## config.mk

```make
export PLATFORM = ihp-sg13g2
export DESIGN_NAME = vga_buf_reader_flat
export DESIGN_NICKNAME = d
export VERILOG_FILES = /design/src/rtl/vga_buf_reader_if.sv /design/src/rtl/vga_buf_reader.sv /design/src/flat_wrapper.sv
export SDC_FILE = /design/constraint.sdc
export NUM_CORES = 1
export LEC_CHECK = 0
export BUFFER_PORTS_ARGS = -buffer_cell sg13g2_buf_2
export CAP_MARGIN = 20
export CORE_MARGIN = 20
export CORE_UTILIZATION = 59
export DETAILED_ROUTE_END_ITERATION = 8
export PLACE_DENSITY = 0.82
export SETUP_SLACK_MARGIN = 0.15
export SYNTH_ARGS = -nofsm -noshare
export SYNTH_HDL_FRONTEND = slang
export SYNTH_SLANG_ARGS = --single-unit
```

## constraint.sdc

```tcl
create_clock -name i_clk -period 1.8 [get_ports i_clk]
set_input_delay 0.18 -clock i_clk [delete_from_list [all_inputs] [get_ports i_clk]]
set_output_delay 0.18 -clock i_clk [all_outputs]
set_load 0.05 [all_outputs]
```

## src/rtl/vga_buf_reader_if.sv

```systemverilog
// Read-port and video-output bundle of the frame-buffer scan-out stage.
// The reader drives the master side; the RAM port and display sink sit on the slave side.
interface vga_buf_reader_if #(
    parameter int P_DATA_W         = 8,
    parameter int P_LOG2_RAM_DEPTH = 15
);
    logic [P_LOG2_RAM_DEPTH-1:0] o_rd_addr;
    logic [P_DATA_W-1:0]         i_rd_data;
    logic [P_DATA_W-1:0]         o_pixel;
    logic                        o_de;
    logic                        o_hsync;
    logic                        o_vsync;
    logic                        o_frame_start;

    modport master (
        output o_rd_addr,
        input  i_rd_data,
        output o_pixel,
        output o_de,
        output o_hsync,
        output o_vsync,
        output o_frame_start
    );

    modport slave (
        input  o_rd_addr,
        output i_rd_data,
        input  o_pixel,
        input  o_de,
        input  o_hsync,
        input  o_vsync,
        input  o_frame_start
    );
endinterface

```

## src/rtl/vga_buf_reader.sv

```systemverilog
// VGA scan-out from the frame buffer: raster timing, pixel-replicating read addresses,
// and a 2-stage aligned output pipeline matching the 1-cycle registered RAM read.
module vga_buf_reader #(
    parameter int P_DATA_W         = 8,
    parameter int P_LOG2_RAM_DEPTH = 15,
    parameter int P_IMG_W          = 160,
    parameter int P_IMG_H          = 120,
    parameter int P_LOG2_SCALE     = 2,
    parameter int P_H_ACTIVE       = 640,
    parameter int P_H_FP           = 16,
    parameter int P_H_SYNC         = 96,
    parameter int P_H_BP           = 48,
    parameter int P_V_ACTIVE       = 480,
    parameter int P_V_FP           = 10,
    parameter int P_V_SYNC         = 2,
    parameter int P_V_BP           = 33
) (
    input  logic             i_clk,
    input  logic             i_rst_n,
    input  logic             i_en,
    vga_buf_reader_if.master bus
);
    localparam int H_TOTAL = P_H_ACTIVE + P_H_FP + P_H_SYNC + P_H_BP;
    localparam int V_TOTAL = P_V_ACTIVE + P_V_FP + P_V_SYNC + P_V_BP;
    localparam int H_W     = $clog2(H_TOTAL);
    localparam int V_W     = $clog2(V_TOTAL);
    localparam int SUB_W   = (P_LOG2_SCALE > 0) ? P_LOG2_SCALE : 1;
    localparam int AW      = P_LOG2_RAM_DEPTH;

    localparam logic [H_W-1:0]   H_LAST     = H_W'(H_TOTAL - 1);
    localparam logic [H_W-1:0]   H_ACT_END  = H_W'(P_H_ACTIVE);
    localparam logic [H_W-1:0]   H_ACT_LAST = H_W'(P_H_ACTIVE - 1);
    localparam logic [H_W-1:0]   HS_START   = H_W'(P_H_ACTIVE + P_H_FP);
    localparam logic [H_W-1:0]   HS_END     = H_W'(P_H_ACTIVE + P_H_FP + P_H_SYNC);
    localparam logic [V_W-1:0]   V_LAST     = V_W'(V_TOTAL - 1);
    localparam logic [V_W-1:0]   V_ACT_END  = V_W'(P_V_ACTIVE);
    localparam logic [V_W-1:0]   VS_START   = V_W'(P_V_ACTIVE + P_V_FP);
    localparam logic [V_W-1:0]   VS_END     = V_W'(P_V_ACTIVE + P_V_FP + P_V_SYNC);
    localparam logic [SUB_W-1:0] SUB_MAX    = SUB_W'((1 << P_LOG2_SCALE) - 1);
    localparam logic [AW-1:0]    IMG_W_C    = AW'(P_IMG_W);
    localparam logic [AW-1:0]    LAST_BASE  = AW'((P_IMG_H - 1) * P_IMG_W);
    localparam logic [P_DATA_W-1:0] PIX_BLANK = '0;

    typedef enum logic [0:0] {
        ST_IDLE = 1'b0,
        ST_SCAN = 1'b1
    } state_t;

    state_t           state_r, next_state_s;
    logic [H_W-1:0]   h_cnt_r;
    logic [V_W-1:0]   v_cnt_r;
    logic [SUB_W-1:0] sub_x_r, sub_y_r;
    logic [AW-1:0]    line_base_r;
    logic             scan_s, frame_wrap_s, active_s;
    logic             hsync_s, vsync_s, frame_start_s;
    logic             de_d1_r, hs_d1_r, vs_d1_r, fs_d1_r;

    // Raster decode of the current counter position.
    always_comb begin
        scan_s        = (state_r == ST_SCAN);
        frame_wrap_s  = (h_cnt_r == H_LAST) && (v_cnt_r == V_LAST);
        active_s      = scan_s && (h_cnt_r < H_ACT_END) && (v_cnt_r < V_ACT_END);
        hsync_s       = !(scan_s && (h_cnt_r >= HS_START) && (h_cnt_r < HS_END));
        vsync_s       = !(scan_s && (v_cnt_r >= VS_START) && (v_cnt_r < VS_END));
        frame_start_s = scan_s && (h_cnt_r == '0) && (v_cnt_r == '0);
    end

    // Scan state register.
    always_ff @(posedge i_clk or negedge i_rst_n) begin
        if (!i_rst_n) begin
            state_r <= ST_IDLE;
        end else begin
            state_r <= next_state_s;
        end
    end

    // Scan may only stop at a frame boundary so the display never sees a truncated frame.
    always_comb begin
        next_state_s = state_r;
        case (state_r)
            ST_IDLE: begin
                if (i_en) next_state_s = ST_SCAN;
                else      next_state_s = ST_IDLE;
            end
            ST_SCAN: begin
                if (frame_wrap_s && !i_en) next_state_s = ST_IDLE;
                else                       next_state_s = ST_SCAN;
            end
            default: next_state_s = ST_IDLE;
        endcase
    end

    // Horizontal and vertical position counters; held at the origin while idle.
    always_ff @(posedge i_clk or negedge i_rst_n) begin
        if (!i_rst_n) begin
            h_cnt_r <= '0;
            v_cnt_r <= '0;
        end else if (!scan_s) begin
            h_cnt_r <= '0;
            v_cnt_r <= '0;
        end else if (h_cnt_r == H_LAST) begin
            h_cnt_r <= '0;
            v_cnt_r <= (v_cnt_r == V_LAST) ? '0 : v_cnt_r + V_W'(1);
        end else begin
            h_cnt_r <= h_cnt_r + H_W'(1);
        end
    end

    // Read address tracks the next counter position; the last stored row never advances
    // line_base, so vertical blanking keeps a valid in-image address.
    always_ff @(posedge i_clk or negedge i_rst_n) begin
        if (!i_rst_n) begin
            bus.o_rd_addr <= '0;
            line_base_r   <= '0;
            sub_x_r       <= '0;
            sub_y_r       <= '0;
        end else if (!scan_s || frame_wrap_s) begin
            bus.o_rd_addr <= '0;
            line_base_r   <= '0;
            sub_x_r       <= '0;
            sub_y_r       <= '0;
        end else if (active_s && (h_cnt_r == H_ACT_LAST)) begin
            sub_x_r <= '0;
            if ((sub_y_r == SUB_MAX) && (line_base_r != LAST_BASE)) begin
                sub_y_r       <= '0;
                line_base_r   <= line_base_r + IMG_W_C;
                bus.o_rd_addr <= line_base_r + IMG_W_C;
            end else begin
                sub_y_r       <= (sub_y_r == SUB_MAX) ? '0 : sub_y_r + SUB_W'(1);
                bus.o_rd_addr <= line_base_r;
            end
        end else if (active_s) begin
            if (sub_x_r == SUB_MAX) begin
                sub_x_r       <= '0;
                bus.o_rd_addr <= bus.o_rd_addr + AW'(1);
            end else begin
                sub_x_r       <= sub_x_r + SUB_W'(1);
            end
        end else begin
            bus.o_rd_addr <= line_base_r;
        end
    end

    // Two-stage delay of the timing flags so they line up with the RAM read data.
    always_ff @(posedge i_clk or negedge i_rst_n) begin
        if (!i_rst_n) begin
            de_d1_r           <= 1'b0;
            hs_d1_r           <= 1'b1;
            vs_d1_r           <= 1'b1;
            fs_d1_r           <= 1'b0;
            bus.o_de          <= 1'b0;
            bus.o_hsync       <= 1'b1;
            bus.o_vsync       <= 1'b1;
            bus.o_frame_start <= 1'b0;
            bus.o_pixel       <= PIX_BLANK;
        end else begin
            de_d1_r           <= active_s;
            hs_d1_r           <= hsync_s;
            vs_d1_r           <= vsync_s;
            fs_d1_r           <= frame_start_s;
            bus.o_de          <= de_d1_r;
            bus.o_hsync       <= hs_d1_r;
            bus.o_vsync       <= vs_d1_r;
            bus.o_frame_start <= fs_d1_r;
            bus.o_pixel       <= de_d1_r ? bus.i_rd_data : PIX_BLANK;
        end
    end
endmodule

```

## src/flat_wrapper.sv

```systemverilog
// flat-port wrapper written by rule: the top's interface ports become plain ports
module vga_buf_reader_flat 
#(
    parameter int P_DATA_W         = 8,
    parameter int P_LOG2_RAM_DEPTH = 15,
    parameter int P_IMG_W          = 160,
    parameter int P_IMG_H          = 120,
    parameter int P_LOG2_SCALE     = 2,
    parameter int P_H_ACTIVE       = 640,
    parameter int P_H_FP           = 16,
    parameter int P_H_SYNC         = 96,
    parameter int P_H_BP           = 48,
    parameter int P_V_ACTIVE       = 480,
    parameter int P_V_FP           = 10,
    parameter int P_V_SYNC         = 2,
    parameter int P_V_BP           = 33
)
  (i_clk, i_rst_n, i_en, bus_o_rd_addr, bus_i_rd_data, bus_o_pixel, bus_o_de, bus_o_hsync, bus_o_vsync, bus_o_frame_start);
  vga_buf_reader_if #(.P_DATA_W(P_DATA_W), .P_LOG2_RAM_DEPTH(P_LOG2_RAM_DEPTH)) bus_i ();
  input  logic i_clk;
  input  logic i_rst_n;
  input  logic i_en;
  output wire logic [$bits(bus_i.o_rd_addr)-1:0] bus_o_rd_addr;
  input wire logic [$bits(bus_i.i_rd_data)-1:0] bus_i_rd_data;
  output wire logic [$bits(bus_i.o_pixel)-1:0] bus_o_pixel;
  output wire logic [$bits(bus_i.o_de)-1:0] bus_o_de;
  output wire logic [$bits(bus_i.o_hsync)-1:0] bus_o_hsync;
  output wire logic [$bits(bus_i.o_vsync)-1:0] bus_o_vsync;
  output wire logic [$bits(bus_i.o_frame_start)-1:0] bus_o_frame_start;
  assign bus_o_rd_addr = bus_i.o_rd_addr;
  assign bus_i.i_rd_data = bus_i_rd_data;
  assign bus_o_pixel = bus_i.o_pixel;
  assign bus_o_de = bus_i.o_de;
  assign bus_o_hsync = bus_i.o_hsync;
  assign bus_o_vsync = bus_i.o_vsync;
  assign bus_o_frame_start = bus_i.o_frame_start;
  vga_buf_reader #(.P_DATA_W(P_DATA_W), .P_LOG2_RAM_DEPTH(P_LOG2_RAM_DEPTH), .P_IMG_W(P_IMG_W), .P_IMG_H(P_IMG_H), .P_LOG2_SCALE(P_LOG2_SCALE), .P_H_ACTIVE(P_H_ACTIVE), .P_H_FP(P_H_FP), .P_H_SYNC(P_H_SYNC), .P_H_BP(P_H_BP), .P_V_ACTIVE(P_V_ACTIVE), .P_V_FP(P_V_FP), .P_V_SYNC(P_V_SYNC), .P_V_BP(P_V_BP)) u_core (.i_clk(i_clk), .i_rst_n(i_rst_n), .i_en(i_en), .bus(bus_i));
endmodule
```

## ihp-sg13g2_excerpts/config.mk

```make
# From ihp-sg13g2/config.mk (excerpt)
# A value set with ?= is a default, which the design's own settings replace.
export DONT_USE_CELLS += \
sg13g2_lgcp_1 \
sg13g2_sighold \
sg13g2_slgcp_1 \
sg13g2_dfrbp_2
export IO_PLACER_V ?= Metal2
export IO_PLACER_H ?= Metal3
export CORE_MARGIN ?= 17.5
export PLACE_DENSITY ?= 0.65
export MIN_ROUTING_LAYER    ?= Metal2
export MAX_ROUTING_LAYER    ?= Metal5
```

## ihp-sg13g2_excerpts/tech.lef

```lef
# From ihp-sg13g2/lef/sg13g2_tech.lef (excerpt)
LAYER Metal1
  TYPE ROUTING ;
  DIRECTION HORIZONTAL ;
  PITCH 0.42 ;
  WIDTH 0.16 ;
END Metal1
LAYER Metal2
  TYPE ROUTING ;
  DIRECTION VERTICAL ;
  PITCH 0.48 ;
  WIDTH 0.20 ;
END Metal2
LAYER Metal3
  TYPE ROUTING ;
  DIRECTION HORIZONTAL ;
  PITCH 0.42 ;
  WIDTH 0.20 ;
END Metal3
LAYER Metal4
  TYPE ROUTING ;
  DIRECTION VERTICAL ;
  PITCH 0.48 ;
  WIDTH 0.20 ;
END Metal4
LAYER Metal5
  TYPE ROUTING ;
  DIRECTION HORIZONTAL ;
  PITCH 0.42 ;
  WIDTH 0.20 ;
END Metal5
# From ihp-sg13g2/lef/sg13g2_stdcell.lef (excerpt)
SITE CoreSite
  CLASS CORE ;
  SIZE 0.48 BY 3.78 ;
END CoreSite
```

## ihp-sg13g2_excerpts/setRC.tcl

```tcl
# From ihp-sg13g2/setRC.tcl (excerpt)
# kohm/um and pF/um, for estimates until the routed wires are extracted.
set_layer_rc -layer Metal2 -resistance 2.53519E-03 -capacitance 1.69121E-04
set_layer_rc -layer Metal3 -resistance 1.54329E-03 -capacitance 1.82832E-04
set_layer_rc -layer Metal4 -resistance 6.31424E-04 -capacitance 1.66454E-04
set_layer_rc -layer Metal5 -resistance 6.84051E-04 -capacitance 8.57431E-05
set_wire_rc -signal -resistance 2.07259E-03 -capacitance 1.73072E-04
set_wire_rc -clock -resistance 2.48603E-03 -capacitance 1.44812E-04
```

## ihp-sg13g2_excerpts/cells.lib

```liberty
/* Parts of the Liberty data used for synthesis and timing (excerpt, values as in the source).
   Cells: for some kinds of gate, the type with the most total area after synthesis of run 1. Some
   cells of the worst setup path after synthesis of run 1 are included. Delay tables are given for
   some arcs of that path, cut to the rows and columns near its slews and loads. Further tables are
   examples, with their first few index points only. Everything else is left out. */
/* ihp-sg13g2/lib/sg13g2_stdcell_typ_1p20V_25C.lib */
library (sg13g2_stdcell_typ_1p20V_25C) {
  delay_model : table_lookup;
  capacitive_load_unit (1,pf);
  leakage_power_unit : "1pW";
  time_unit : "1ns";
  voltage_unit : "1V";
  input_threshold_pct_fall : 50;
  input_threshold_pct_rise : 50;
  nom_temperature : 25;
  nom_voltage : 1.2;
  output_threshold_pct_fall : 50;
  output_threshold_pct_rise : 50;
  slew_lower_threshold_pct_fall : 20;
  slew_lower_threshold_pct_rise : 20;
  slew_upper_threshold_pct_fall : 80;
  slew_upper_threshold_pct_rise : 80;
  operating_conditions (sg13g2_stdcell_typ_1p20V_25C) {
    process : 1;
    temperature : 25;
    voltage : 1.2;
  }
  power_lut_template (POWER_7x7ds1) {
    variable_1 : input_transition_time;
    variable_2 : total_output_net_capacitance;
  }
  lu_table_template (TIMING_DELAY_7x7ds1) {
    variable_1 : input_net_transition;
    variable_2 : total_output_net_capacitance;
  }
  power_lut_template (passive_POWER_7x1ds1) {
    variable_1 : input_transition_time;
  }
  cell (sg13g2_and3_1) {
    area : 12.7008;
    pin (X) {
      direction : "output";
      function : "(A*B*C)";
      timing () {
        related_pin : "B";
        timing_sense : positive_unate;
        timing_type : combinational;
        cell_fall (TIMING_DELAY_7x7ds1) {
          index_1 ("0.0186, 0.0966, 0.174");
          index_2 ("0.001, 0.0234, 0.039");
          values ( \
            "0.0656577, 0.1233, 0.158554", \
            "0.102498, 0.161188, 0.196473", \
            "0.126763, 0.187159, 0.222501" \
          );
        }
      }
    }
    pin (A) {
      direction : "input";
      capacitance : 0.00253572;
    }
    pin (B) {
      direction : "input";
      capacitance : 0.00251441;
    }
    pin (C) {
      direction : "input";
      capacitance : 0.00252248;
    }
  }
  cell (sg13g2_buf_1) {
    area : 7.2576;
    pin (X) {
      direction : "output";
      function : "A";
      timing () {
        related_pin : "A";
        timing_sense : positive_unate;
        timing_type : combinational;
        cell_fall (TIMING_DELAY_7x7ds1) {
          index_1 ("0.0186, 0.0966");
          index_2 ("0.001, 0.0234, 0.039");
          values ( \
            "0.0526983, 0.107891, 0.142774", \
            "0.0854813, 0.142136, 0.177085" \
          );
        }
      }
    }
    pin (A) {
      direction : "input";
      capacitance : 0.00226339;
    }
  }
  cell (sg13g2_dfrbpq_1) {
    area : 48.9888;
    cell_leakage_power : 510.516;
    pin (Q) {
      direction : "output";
      function : "IQ";
      timing () {
        related_pin : "CLK";
        timing_sense : non_unate;
        timing_type : rising_edge;
        cell_rise (TIMING_DELAY_7x7ds1) {
          index_1 ("0.0186, 0.0966");
          index_2 ("0.039, 0.0648");
          values ( \
            "0.264872, 0.336742", \
            "0.303134, 0.374646" \
          );
        }
      }
    }
    pin (CLK) {
      direction : "input";
      capacitance : 0.00276968;
      internal_power () {
        rise_power (passive_POWER_7x1ds1) {
          index_1 ("0.0186, 0.0966");
          values ( \
            "0.0110468, 0.0106605" \
          );
        }
      }
    }
    pin (D) {
      direction : "input";
      capacitance : 0.00141962;
    }
    pin (RESET_B) {
      direction : "input";
      capacitance : 0.00508666;
    }
    ff (IQ,IQN) {
      clear : "RESET_B'";
      clocked_on : "CLK";
      next_state : "D";
    }
  }
  cell (sg13g2_nand2_1) {
    area : 7.2576;
    cell_leakage_power : 81.2456;
    pin (Y) {
      direction : "output";
      function : "!(A*B)";
    }
    pin (A) {
      direction : "input";
      capacitance : 0.00288593;
    }
    pin (B) {
      direction : "input";
      capacitance : 0.00297812;
    }
  }
  cell (sg13g2_nand3_1) {
    area : 9.072;
    pin (Y) {
      direction : "output";
      function : "!(A*B*C)";
      timing () {
        related_pin : "B";
        timing_sense : negative_unate;
        timing_type : combinational;
        cell_fall (TIMING_DELAY_7x7ds1) {
          index_1 ("0.0186, 0.0966, 0.174, 0.3294");
          index_2 ("0.001, 0.0234, 0.039");
          values ( \
            "0.0533148, 0.188643, 0.281644", \
            "0.0793009, 0.223065, 0.316535", \
            "0.0964369, 0.254611, 0.349713", \
            "0.119542, 0.308527, 0.411013" \
          );
        }
      }
    }
    pin (A) {
      direction : "input";
      capacitance : 0.00287977;
    }
    pin (B) {
      direction : "input";
      capacitance : 0.00300949;
    }
    pin (C) {
      direction : "input";
      capacitance : 0.00297917;
    }
  }
  cell (sg13g2_nor2_1) {
    area : 7.2576;
    cell_leakage_power : 82.9235;
    pin (Y) {
      direction : "output";
      function : "!(A+B)";
      internal_power () {
        related_pin : "B";
        rise_power (POWER_7x7ds1) {
          index_1 ("0.0186, 0.0966");
          index_2 ("0.001, 0.0234, 0.039");
          values ( \
            "0.00214703, 0.00254861, 0.00255102", \
            "0.00206685, 0.00230515, 0.00233929" \
          );
        }
      }
    }
    pin (A) {
      direction : "input";
      capacitance : 0.00304068;
    }
    pin (B) {
      direction : "input";
      capacitance : 0.00291906;
    }
  }
  cell (sg13g2_nor3_1) {
    area : 9.072;
    pin (Y) {
      direction : "output";
      function : "!(A+B+C)";
      timing () {
        related_pin : "B";
        timing_sense : negative_unate;
        timing_type : combinational;
        cell_rise (TIMING_DELAY_7x7ds1) {
          index_1 ("0.0186, 0.0966");
          index_2 ("0.001, 0.0234");
          values ( \
            "0.0713288, 0.270165", \
            "0.0964829, 0.298894" \
          );
        }
      }
    }
    pin (A) {
      direction : "input";
      capacitance : 0.00301098;
    }
    pin (B) {
      direction : "input";
      capacitance : 0.00302226;
    }
    pin (C) {
      direction : "input";
      capacitance : 0.00289876;
    }
  }
  cell (sg13g2_o21ai_1) {
    area : 9.072;
    cell_leakage_power : 126.64;
    pin (Y) {
      direction : "output";
      function : "!((A1+A2)*B1)";
      timing () {
        related_pin : "A2";
        timing_sense : negative_unate;
        timing_type : combinational;
        cell_rise (TIMING_DELAY_7x7ds1) {
          index_1 ("0.0186, 0.0966, 0.174, 0.3294");
          index_2 ("0.001, 0.0234");
          values ( \
            "0.0584838, 0.216364", \
            "0.0878974, 0.251992", \
            "0.108542, 0.286795", \
            "0.138326, 0.351492" \
          );
        }
      }
    }
    pin (A1) {
      direction : "input";
      capacitance : 0.00337155;
    }
    pin (A2) {
      direction : "input";
      capacitance : 0.0033406;
    }
    pin (B1) {
      direction : "input";
      capacitance : 0.00320963;
    }
  }
}
```

# After elaboration in Yosys (flattened, before gate mapping)
# Index checks and enable logic that the tools add are counted.
# word_totals
reg_bits	71
in_bits	11
out_inout_bits	27
wordCells	82
# op_classes
addsub	6
n_lt_le_gt_ge	6
n_eq_ne	8
n_mux	24
bitwise_logic	1
n_reduce_logical	21
# ops
cell	count
$mux 15	7
$mux 10	5
$eq 10x10->1 const B	3
$add 10x1->10 const B	2
$logic_not 10->1	2
$lt 10x10->1 const B	2
$lt 10x9->1 const B	2
$mux 2	8
$add 15x1->15 const B	1
$add 15x8->15 const B	1
$ne 15x15->1 const B	1
$logic_and 1x1->1	12
$ge 10x10->1 const B	1
$ge 10x9->1 const B	1
$mux 8	1
$add 2x1->2 const B	2
$eq 2x2->1 const B	2
$logic_not 1->1	4
$ne 4x4->1 const B	1
$reduce_bool 3->1	1
$mux 1	2
$ne 2x2->1 const B	1
$pmux 1 s2	1
$reduce_bool 2->1	1
2 further kinds	2

# Longest topological paths before layout
# Gate-level depths: netlist of run 1.
# logic_depth
word_depth	6
depth_mapped	9
depth_no_buf	6

# Worst setup path after synthesis of run 1
# No wires, ideal clock.
# synth_path
path_kind	reg-to-reg
start	register, netlist name u_core.bus.o_rd_addr[1]
end	register, netlist name u_core.bus.o_rd_addr[13]
setup_ps	117
t_arrival_ps	1281
t_required_ps	1683
setup_slack_ps	402
path_stages_with_launch	8
path_buffers	1
period_less_slack_ps	1398
path_cell_list	dfrbpq_1 > nand3_1 > buf_1 > nor3_1 > nand3_1 > o21ai_1 > nand3_1 > and3_1
# synth_via
elab_chain_len	5
# synth_lines
item	line_no	source
$add 15x1->15	vga_buf_reader.sv:135	bus.o_rd_addr <= bus.o_rd_addr + AW'(1);
$mux 15	vga_buf_reader.sv:133	if (sub_x_r == SUB_MAX) begin
$mux 15	vga_buf_reader.sv:132	end else if (active_s) begin
$mux 15	vga_buf_reader.sv:122	end else if (active_s && (h_cnt_r == H_ACT_LAST)) begin
$mux 15	vga_buf_reader.sv:117	end else if (!scan_s || frame_wrap_s) begin
# Every way passes these cells. The select of a mux whose other input is x is not followed.
# A chain may end at the register's enable or synchronous reset.

# Final worst setup path of run 1
# layout_path
start	register u_core.v_cnt_r[7]
end	register, netlist name u_core.bus.o_rd_addr[13]
# layout_via
elab_chain_len	5
word_cells_on_any_way	10
cone_classes	1 x order compare; 2 x eq/ne; 3 x mux; 4 x reduce/logical
# layout_lines
item	line_no	source
from (decl)	vga_buf_reader.sv:51	logic [V_W-1:0] v_cnt_r;
from (signal assigned)	vga_buf_reader.sv:103	v_cnt_r <= (v_cnt_r == V_LAST) ? '0 : v_cnt_r + V_W'(1);
$lt 10x9->1	vga_buf_reader.sv:62	active_s = scan_s && (h_cnt_r < H_ACT_END) && (v_cnt_r < V_ACT_END);
$logic_and 1x1->1	vga_buf_reader.sv:62	
$mux 15 / $logic_and 1x1->1 (equally long branches)	vga_buf_reader.sv:132, vga_buf_reader.sv:122	
$mux 15	vga_buf_reader.sv:122	
$mux 15	vga_buf_reader.sv:117	
# Several ways; a longest one is shown, not always the timed one.

# Use of the excerpt's cells after synthesis of run 1
# synth_cell_usage
cell_type	count	total_area_um2
dfrbpq_1	66	3233.3
nor2_1	52	377.4
o21ai_1	35	317.5
nand2_1	35	254.0
nand3_1	22	199.6
nor3_1	15	136.1
and3_1	6	76.2
buf_1	10	72.6
types not in the excerpt (23)	161	1725.2
total	402	6391.8

# Worst setup path after synthesis of run 1, arc by arc
# No wires, ideal clock.
# synth_path_start
path_kind	reg-to-reg
launch_clk_at_ns	0.0000
# synth_arcs
cell_type	arc	edges	input_transition_ns	load_pF	arc_delay_ns
dfrbpq_1	CLK -> Q	rise -> rise	0.0000	0.0620	0.3200
nand3_1	B -> Y	rise -> fall	0.2580	0.0022	0.1186
buf_1	A -> X	fall -> fall	0.0844	0.0204	0.1293
nor3_1	B -> Y	fall -> rise	0.0719	0.0204	0.2629
nand3_1	C -> Y	rise -> fall	0.2925	0.0082	0.1715
o21ai_1	A2 -> Y	fall -> rise	0.1258	0.0031	0.1117
nand3_1	B -> Y	rise -> fall	0.0834	0.0025	0.0843
and3_1	B -> X	fall -> fall	0.0528	0.0014	0.0829
# synth_path_end
t_arrival_ns	1.2812
t_required_ns	1.6827
setup_slack_ns	0.4015

==> results.sh, run 1 <==
export IMPL_relSlewSlack_pct=84.9
export IMPL_layout_drive_gt1_share_pct=12.6
export IMPL_grt_use_total_pct=8.46
export IMPL_antenna_found_initial=0
export IMPL_grt_first_pass_wirelength_um=20300
export IMPL_slowest_delay_ps=230
export IMPL_p_leak_uw=0.217
export IMPL_rr_startpoint="u_core.v_cnt_r[7]$_DFFE_PN0P_"
export IMPL_port_buffers=37
export IMPL_synth_compound_area_share_pct=10.9
export IMPL_setup_viol=0
export IMPL_path_max_fanout=8
export IMPL_critical_path_slowest_cell="dfrbpq_1"
export IMPL_vias_per_cell=6.72
export IMPL_drt_iter0_drc=220
export IMPL_worstPathArrival_ps=1790
export IMPL_p_int_uw=2680
export IMPL_gr_total_overflow=0
export IMPL_status="complete, but fails checks"
export IMPL_syn_nets=413
export IMPL_cts_root_buf="buf_4"
export IMPL_skew_ps=5.12
export IMPL_clk_path_buf_depth=2
export IMPL_dpl_hpwl_um=9080
export IMPL_antenna_left=0
export IMPL_die_area_um2=20800
export IMPL_endpoint="u_core.bus.o_rd_addr[13]$_DFFE_PN0P_"
export IMPL_setup_tns_ps=0
export IMPL_synth_simple_gate_area_share_pct=29.2
export IMPL_cts_tree="done"
export IMPL_n_tap_cell=0
export IMPL_critPathCaptureType="flip-flop"
export IMPL_power_density_nw_per_um2=423
export IMPL_hold_violations=0
export IMPL_num_antenna_cells=0
export IMPL_finalCriticalPeriod_ps=1570
export IMPL_nets=498
export IMPL_syn_area_per_cell_um2=15.9
export IMPL_hp_class="in2async"
export IMPL_fmax_mhz=638
export IMPL_synthMuxAreaShare_pct=0.284
export IMPL_rows=26
export IMPL_htreeDepth=4
export IMPL_synth_xor_area_share_pct=5.68
export IMPL_dieHeight_um=144
export IMPL_slew_violations=0
export IMPL_drt_wl_total_um=13000
export IMPL_violations="max-fanout violations"
export IMPL_grt_max_degree=17
export IMPL_reg2reg_depth=8
export IMPL_cap_violations=0
export IMPL_firstDrtPassIters=4
export IMPL_worstPathCellList="nand4_1 -> buf_4 -> nand4_1 -> buf_1 -> or3_1 -> or3_1 -> nand3_1 -> and3_1"
export IMPL_grt_pass1_vias=3238
export IMPL_path_buf_inv=2
export IMPL_pwr_share_comb_pct=2.2
export IMPL_yosysWarnings=1
export IMPL_layout_cells_most_common_list="dfrbpq_1 (66), nor2_1 (52), buf_2 (39)"
export IMPL_start_util_pct=62.7
export IMPL_area_delta_synth_final_pct=17.4
export IMPL_cts_buffers=17
export IMPL_synthDistinctLibCells=31
export IMPL_avgRoutedWirePerCell_um=26.0
export IMPL_drv_fanout=1
export IMPL_ys_ff_latch=66
export IMPL_worst_pin_slew_ps=379
export IMPL_power_uw=3170
export IMPL_synth_area_um2=6390
export IMPL_clockPowerShare_pct=36.0
export IMPL_clock_latency_ps=340
export IMPL_irDropWorstVdd_mv=5.76
export IMPL_drc=0
export IMPL_seq_power_share_pct=61.8
export IMPL_syn_inst=402
export IMPL_cts_sinks=66
export IMPL_power_switching_uw=493
export IMPL_vias=3355
export IMPL_layout_commonest_cell="dfrbpq_1"
export IMPL_sw_frac_of_total_pct=15.5
export IMPL_rsz0062_at_grt="false"
export IMPL_crit_start="u_core.v_cnt_r[7]$_DFFE_PN0P_"
export IMPL_worst_endpoint_required_ps=2020
export IMPL_crit_cells=8
export IMPL_r2r_slack_ps=230
export IMPL_synth_ff_type="dfrbpq_1"
export IMPL_io_pins=38
export IMPL_gp_congestion=0.545
export IMPL_coreArea_um2=10200
export IMPL_die_w_um=144
export IMPL_r2r_end="u_core.bus.o_rd_addr[13]$_DFFE_PN0P_"
export IMPL_crit_type="reg2reg"
export IMPL_synth_comb_area_leader="simple AND/OR/NAND/NOR gates"
export IMPL_path_clk_slew_ps=30
export IMPL_period_share_pct=87.0
export IMPL_ys_seq_area_share_pct=50.6
export IMPL_cp_top_family="simple AND/OR/NAND/NOR gates"
export IMPL_start_kind="flip-flop"
what timing repair did:
action / CTS / global route
hold buffers: 8 / 1
setup buffers: 0 / 4
hold endpoints to repair: 8 / 1
setup endpoints to repair: 0 / 13
gates resized for setup: 0 / 3
worst reg2reg max path: stages (launching register included):
cell      delay, ps
dfrbpq_1        230
nand4_1          80
buf_4           110
nand4_1         180
buf_1           210
or3_1           230
or3_1           210
nand3_1          70
and3_1          130
per-layer routing:
layer	vias up	GRT usage, %	wire, um
Metal2	1586	21.3	6610
Metal1	1640	-	-
Metal5	-	0	2
Metal4	2	0.308	549
Metal3	127	13.2	5810
power by group through the flow:
stage | sequential, uW | clock [uW] | combinational (uW)
3_5_place_dp | 1980 | 0 | 57.8
3_3_place_gp | 1980 | 0 | 56.7
6_report | 1960 | 1140 | 70.4
5_1_grt | 1960 | 1210 | 75.7
4_1_cts | 1960 | 1150 | 69.0
2_1_floorplan | 1990 | 0 | 3.89
sequential cells by signal, indices dropped and copies added, names as in the netlist:
signal and cells:
u_core.bus.o_rd_addr 15, u_core.h_cnt_r 10, u_core.line_base_r 10, u_core.v_cnt_r 10, u_core.bus.o_pixel 8, u_core.sub_x_r 2, u_core.sub_y_r 2, u_core.bus.o_de 1
u_core.bus.o_frame_start 1, u_core.bus.o_hsync 1, u_core.bus.o_vsync 1, u_core.de_d1_r 1, u_core.fs_d1_r 1, u_core.hs_d1_r 1, u_core.scan_s 1, u_core.vs_d1_r 1
worst min-delay path by stage:
stage,start,endpoint,cells after the start
after floorplan,u_core.fs_d1_r$_DFF_PN0_,u_core.bus.o_frame_start$_DFF_PN0_,0
after global placement,u_core.vs_d1_r$_DFF_PN1_,u_core.bus.o_vsync$_DFF_PN1_,0
after detailed placement,u_core.vs_d1_r$_DFF_PN1_,u_core.bus.o_vsync$_DFF_PN1_,0
after CTS,bus_i_rd_data[1],u_core.bus.o_pixel[1]$_DFF_PN0_,2
after global routing,i_rst_n,u_core.v_cnt_r[8]$_DFFE_PN0P_,1
final,i_rst_n,u_core.v_cnt_r[8]$_DFFE_PN0P_,1
kinds of logic after synthesis:
group	after synthesis
xor gates and xnor gates	25
AOI/OAI and AO/OA	71
muxes	1
and+or+nand+nor	208
DFF	66
buffers and inverters	31
synth_stat cells, drive strengths merged, types with 11 or more instances:
cell type   n  area [um^2]
dfrbpq     66         3230
nor2       53          388
nand2      35          254
o21ai      35          318
nand3      22          200
a21oi      20          181
and2       17          154
buf        16          132
inv        15         81.6
nand4      15          163
nor3       15          136
xor2       14          203
xnor2      11          160
layout make-up:
cell class	count	area, um^2
Sequential cell	66	3230
Timing Repair Buffer	82	762
Multi-Input combinational cell	305	2960
Fill cell	441	2690
Clock buffer	17	392
Inverter	15	81.6
Clock inverter	14	76.2
through the flow:
step	setup slack, ps	instances	utilization (%)	hold slack, ps	area [um^2]
after floorplan	402	402	-	184	6390
after global placement	302	455	67.0	184	6830
after detailed placement	201	455	67.0	184	6830
after CTS	190	494	72.9	3.48	7430
after global routing	181	499	73.6	38.1	7500
final	234	499	73.6	51.6	7500
(Power assumes the default switching activity.)
==> run 2: changes to the inputs <==
- RECOVER_POWER: unset -> 25
==> run 2 against run 1 <==
  * Flip-flop and latch count stayed put
  * Global-route usage unchanged
  * Non-clock buffer count stayed put
  * Die area unchanged
  * Critical path depth unchanged
  * Via count decreased by 1.1%
  * Utilization hardly changed
  * Sequential share of layout area is essentially flat
  * The flow still finishes with violations (max-fanout violations)
  * Largest cell class unchanged
  * Routed wire length down 0.39%
==> results.sh, run 2 (synthesized netlist as in run 1, its figures left out) <==
export IMPL_critPathCaptureType="flip-flop"
export IMPL_drt_wl_total_um=12900
export IMPL_antenna_left=0
export IMPL_drc=0
export IMPL_clk_path_buf_depth=2
export IMPL_reg2reg_depth=8
export IMPL_path_clk_slew_ps=30
export IMPL_nets=498
export IMPL_violations="max-fanout violations"
export IMPL_die_w_um=144
export IMPL_fin_ws_ps=242
export IMPL_critical_path_slowest_cell="dfrbpq_1"
export IMPL_fmax_mhz=642
export IMPL_fillers=440
export IMPL_start_util_pct=62.7
export IMPL_hold_violations=0
export IMPL_grt_pass1_vias=3238
export IMPL_layout_commonest_cell="dfrbpq_1"
export IMPL_antenna_found_initial=0
export IMPL_endpoint="u_core.bus.o_rd_addr[13]$_DFFE_PN0P_"
export IMPL_io_pins=38
export IMPL_layout_drive_gt1_share_pct=12.4
export IMPL_gr_total_overflow=0
export IMPL_setup_viol=0
export IMPL_worst_endpoint_required_ps=2010
export IMPL_drv_fanout=1
export IMPL_relSlewSlack_pct=85.3
export IMPL_htreeDepth=4
export IMPL_clock_latency_ps=330
export IMPL_avgRoutedWirePerCell_um=25.9
export IMPL_rows=26
export IMPL_start_kind="flip-flop"
export IMPL_vias=3317
export IMPL_path_max_fanout=8
export IMPL_worst_pin_slew_ps=369
export IMPL_setup_tns_ps=0
export IMPL_r2r_end="u_core.bus.o_rd_addr[13]$_DFFE_PN0P_"
export IMPL_firstDrtPassIters=4
export IMPL_p_leak_uw=0.217
export IMPL_finalCriticalPeriod_ps=1560
export IMPL_cap_violations=0
export IMPL_cts_tree="done"
export IMPL_num_antenna_cells=0
export IMPL_largest_register_ffs=15
export IMPL_port_buffers=37
export IMPL_irDropWorstVdd_mv=5.76
export IMPL_vias_per_cell=6.65
export IMPL_drt_iter0_drc=220
export IMPL_worstPathCellList="nand4_1 -> buf_4 -> nand4_1 -> buf_1 -> or3_1 -> or3_1 -> nand3_1 -> and3_1"
export IMPL_cts_root_buf="buf_4"
export IMPL_layout_cells_most_common_list="dfrbpq_1 (66), nor2_1 (52), buf_2 (38)"
export IMPL_grt_max_degree=17
export IMPL_slowest_delay_ps=230
export IMPL_power_density_nw_per_um2=422
export IMPL_fin_area_um2=7500
export IMPL_top_register="u_core.bus.o_rd_addr"
export IMPL_die_area_um2=20800
export IMPL_skew_ps=4.32
export IMPL_crit_start="u_core.v_cnt_r[7]$_DFFE_PN0P_"
export IMPL_gp_congestion=0.545
export IMPL_status="complete, but fails checks"
export IMPL_slew_violations=0
export IMPL_grt_use_total_pct=8.46
export IMPL_rsz0062_at_grt="false"
export IMPL_grt_first_pass_wirelength_um=20300
export IMPL_coreArea_um2=10200
export IMPL_worstPathArrival_ps=1770
export IMPL_place_ws_ps=201
export IMPL_crit_type="reg2reg"
export IMPL_cts_buffers=17
export IMPL_cts_sinks=66
export IMPL_dieHeight_um=144
export IMPL_rr_startpoint="u_core.v_cnt_r[7]$_DFFE_PN0P_"
export IMPL_dpl_hpwl_um=9080
export IMPL_r2r_slack_ps=240
export IMPL_area_delta_synth_final_pct=17.3
export IMPL_hp_class="in2async"
export IMPL_n_tap_cell=0
export IMPL_period_share_pct=86.6
export IMPL_placed_area_um2=6830
==> run 2: through the flow <==
stage	total power, uW	hold slack, ps	cells	util, %
global route	3250	103	499	73.6
floorplan	2000	184	402	-
detailed placement	2040	184	455	67.0
global placement	2030	184	455	67.0
finish	3160	111	499	73.6
CTS	3180	3.48	494	72.9
==> run 2: critical path: cells and delay by family, from the launching register on <==
family	cells	cell delay (ps)
buf+inv	2	310
flops	1	230
simple gates	6	910
==> run 2: repair_timing <==
item / 4_1_cts / 5_1_grt
hold buffers: 8 / 1
setup buffers: 0 / 4
endpoints found under the setup margin: 0 / 13
endpoints found under the hold margin: 8 / 1
resized for setup: 0 / 3
==> run 2: how the worst min path moves through the flow <==
stage,to,slack (ps),cells after the start
after global placement,u_core.bus.o_vsync$_DFF_PN1_,180,0
after global routing,u_core.v_cnt_r[8]$_DFFE_PN0P_,100,1
final,u_core.v_cnt_r[2]$_DFFE_PN0P_,110,1
after detailed placement,u_core.bus.o_vsync$_DFF_PN1_,180,0
after CTS,u_core.bus.o_pixel[1]$_DFF_PN0_,3,2
after floorplan,u_core.bus.o_frame_start$_DFF_PN0_,180,0
==> run 2: layout make-up <==
type                    instances  area, um^2  area share [%]
clock buffers                  17         392            5.22
repair buffers                 82         760            10.1
inverters                      15        81.6            1.09
clock inverters                14        76.2            1.02
flip-flops and latches         66        3230            43.1
multi-input cells             305        2960            39.4
==> run 2: routing by layer <==
metal | GRT usage [%] | share of wire [%] | vias to the layer above | wire length, um
Metal1 | - | - | 1638 | -
Metal2 | 21.3 | 49 | 1534 | 6360
Metal3 | 13.2 | 44 | 137 | 5710
Metal4 | 0.308 | 6.2 | 8 | 802
Metal5 | 0 | 0.30 | - | 39
==> run 2: report_power, final <==
| group | switching, uW | total (uW) | internal, uW |
|---|---|---|---|
| Clock | 442 | 1130 | 693 |
| Sequential | 1.31 | 1960 | 1960 |
| Combinational | 42.8 | 70.1 | 27.2 |
| Total | 486 | 3160 | 2680 |
==> run 3: changes to the inputs <==
- CORE_ASPECT_RATIO: unset -> 1.2
- CORE_MARGIN: 20 -> 22
==> run 3 against run 2 <==
  * The flow still finishes with violations (max-fanout violations)
  * Global-route usage is 0.16 points lower
  * First-iteration DRC count increased by 13%
  * Non-clock buffer count unchanged
  * Maximum frequency is 3.0% higher
  * Setup slack better by 45 ps
  * Largest power group unchanged
  * Highest routed layer unchanged
==> results.sh, run 3 (synthesized netlist as in run 1, its figures left out) <==
export IMPL_status="complete, but fails checks"
export IMPL_violations="max-fanout violations"
export IMPL_rsz0062_at_grt="false"
export IMPL_gp_congestion=0.534
export IMPL_vias_per_cell=6.53
export IMPL_skew_ps=3.23
export IMPL_metal2_usage_pct=24.5
export IMPL_fin_ws_ps=287
export IMPL_worst_endpoint_required_ps=2010
export IMPL_cts_tree="done"
export IMPL_grt_first_pass_wirelength_um=20100
export IMPL_clock_latency_ps=330
export IMPL_period_share_pct=84.1
export IMPL_rows=29
export IMPL_p_leak_uw=0.224
export IMPL_cts_sinks=66
export IMPL_relSlewSlack_pct=83.3
export IMPL_largest_register_ffs=15
export IMPL_irDropWorstVdd_mv=3.17
export IMPL_start_util_pct=61.7
export IMPL_dieHeight_um=158
export IMPL_endpoint="u_core.v_cnt_r[8]$_DFFE_PN0P_"
export IMPL_critPathCaptureType="flip-flop"
export IMPL_finalHoldWorstSlack_ps=187
export IMPL_firstDrtPassIters=4
export IMPL_fillers=484
export IMPL_r2r_slack_ps=290
export IMPL_io_pins=38
export IMPL_drc=0
export IMPL_coreArea_um2=10400
export IMPL_critical_path_slowest_cell="or4_1"
export IMPL_crit_start="u_core.h_cnt_r[1]$_DFF_PN0_"
export IMPL_worst_pin_slew_ps=418
export IMPL_finalCriticalPeriod_ps=1510
export IMPL_crit_type="reg2reg"
export IMPL_slowest_delay_ps=290
export IMPL_rr_startpoint="u_core.h_cnt_r[1]$_DFF_PN0_"
export IMPL_fmax_mhz=661
export IMPL_drt_iter0_drc=249
export IMPL_layout_cells_most_common_list="dfrbpq_1 (66), nor2_1 (52), buf_2 (38)"
export IMPL_cts_root_buf="buf_4"
export IMPL_layout_drive_gt1_share_pct=12.2
export IMPL_cap_violations=0
export IMPL_num_antenna_cells=0
export IMPL_reg2reg_depth=6
export IMPL_area_delta_synth_final_pct=17.3
export IMPL_hp_class="in2async"
export IMPL_avgRoutedWirePerCell_um=25.2
export IMPL_power_density_nw_per_um2=420
export IMPL_grt_use_metal4_pct=0
export IMPL_dpl_hpwl_um=8870
export IMPL_gr_total_overflow=0
export IMPL_htreeDepth=4
export IMPL_busiest_layer="Metal2"
export IMPL_drt_wl_total_um=12600
export IMPL_setup_tns_ps=0
export IMPL_die_area_um2=22000
export IMPL_path_max_fanout=6
export IMPL_clk_path_buf_depth=2
export IMPL_setup_viol=0
export IMPL_r2r_end="u_core.v_cnt_r[8]$_DFFE_PN0P_"
export IMPL_antenna_found_initial=0
export IMPL_cts_buffers=17
export IMPL_vias=3257
export IMPL_worstPathCellList="nand4_1 -> or4_1 -> nor2_1 -> nand4_1 -> xor2_1 -> nor2_1"
export IMPL_drv_fanout=1
export IMPL_nets=498
export IMPL_metal3_usage_pct=10.7
export IMPL_start_kind="flip-flop"
export IMPL_hold_violations=0
export IMPL_n_tap_cell=0
export IMPL_worstPathArrival_ps=1720
export IMPL_antenna_left=0
export IMPL_grt_max_degree=17
export IMPL_grt_pass1_vias=3158
export IMPL_port_buffers=37
export IMPL_grt_use_total_pct=8.30
export IMPL_path_clk_slew_ps=30
export IMPL_die_w_um=139
export IMPL_layout_commonest_cell="dfrbpq_1"
export IMPL_place_ws_ps=279
export IMPL_slew_violations=0
export IMPL_top_register="u_core.bus.o_rd_addr"
run 3: cell types whose count changed in the layout (fill, tap and decap cells not counted):
cell,previous run,this run
and4_1,4,5
and4_2,1,0
run 3: critical path: cells and delay by family, from the launching register on:
family           cells  cell delay, ps
XOR/XNOR             1             130
flip-flops           1             240
AND/OR/NAND/NOR      5            1020
run 3: worst min-delay path by stage:
stage | from | endpoint | slack (ps) | cells after the start
3_5_place_dp | u_core.fs_d1_r$_DFF_PN0_ | u_core.bus.o_frame_start$_DFF_PN0_ | 180 | 0
2_1_floorplan | u_core.fs_d1_r$_DFF_PN0_ | u_core.bus.o_frame_start$_DFF_PN0_ | 180 | 0
6_report | i_rst_n | u_core.sub_x_r[0]$_DFFE_PN0P_ | 190 | 1
3_3_place_gp | u_core.fs_d1_r$_DFF_PN0_ | u_core.bus.o_frame_start$_DFF_PN0_ | 180 | 0
4_1_cts | i_rst_n | u_core.line_base_r[7]$_DFFE_PN0P_ | 100 | 1
5_1_grt | i_rst_n | u_core.line_base_r[7]$_DFFE_PN0P_ | 190 | 1
run 3: cell type report:
class / count / area, um^2 / area share (%)
Inverter: 15 / 81.6 / 1.09
Sequential cell: 66 / 3230 / 43.1
Multi-Input combinational cell: 305 / 2960 / 39.4
Timing Repair Buffer: 82 / 760 / 10.1
Clock inverter: 14 / 76.2 / 1.02
Clock buffer: 17 / 392 / 5.23
run 3: report_power, final:
group / internal (uW) / total [uW] / switching, uW
Sequential: 1960 / 1960 / 1.92
Clock: 692 / 1120 / 429
Combinational: 26.9 / 69.6 / 42.7
Total: 2680 / 3150 / 473
run 3: stage by stage:
stage	area [um^2]	util, %	std cells	total power (uW)
3_3_place_gp	6850	66.0	456	2030
6_report	7500	72.3	499	3150
3_5_place_dp	6850	66.0	456	2030
5_1_grt	7500	72.3	499	3240
2_1_floorplan	6390	-	402	2000
4_1_cts	7460	72.0	496	3160
run 3: per-layer routing:
layer   up-vias  wire (um)
Metal4        6        564
Metal1     1637          -
Metal5        -         57
Metal2     1504       7200
Metal3      110       4760
run 3: repair_timing:
action | 4_1_cts | 5_1_grt
gates resized for setup | 0 | 2
endpoints found under the hold margin | 9 | 0
hold buffers | 9 | 0
setup buffers | 0 | 3
endpoints found under the setup margin | 0 | 4
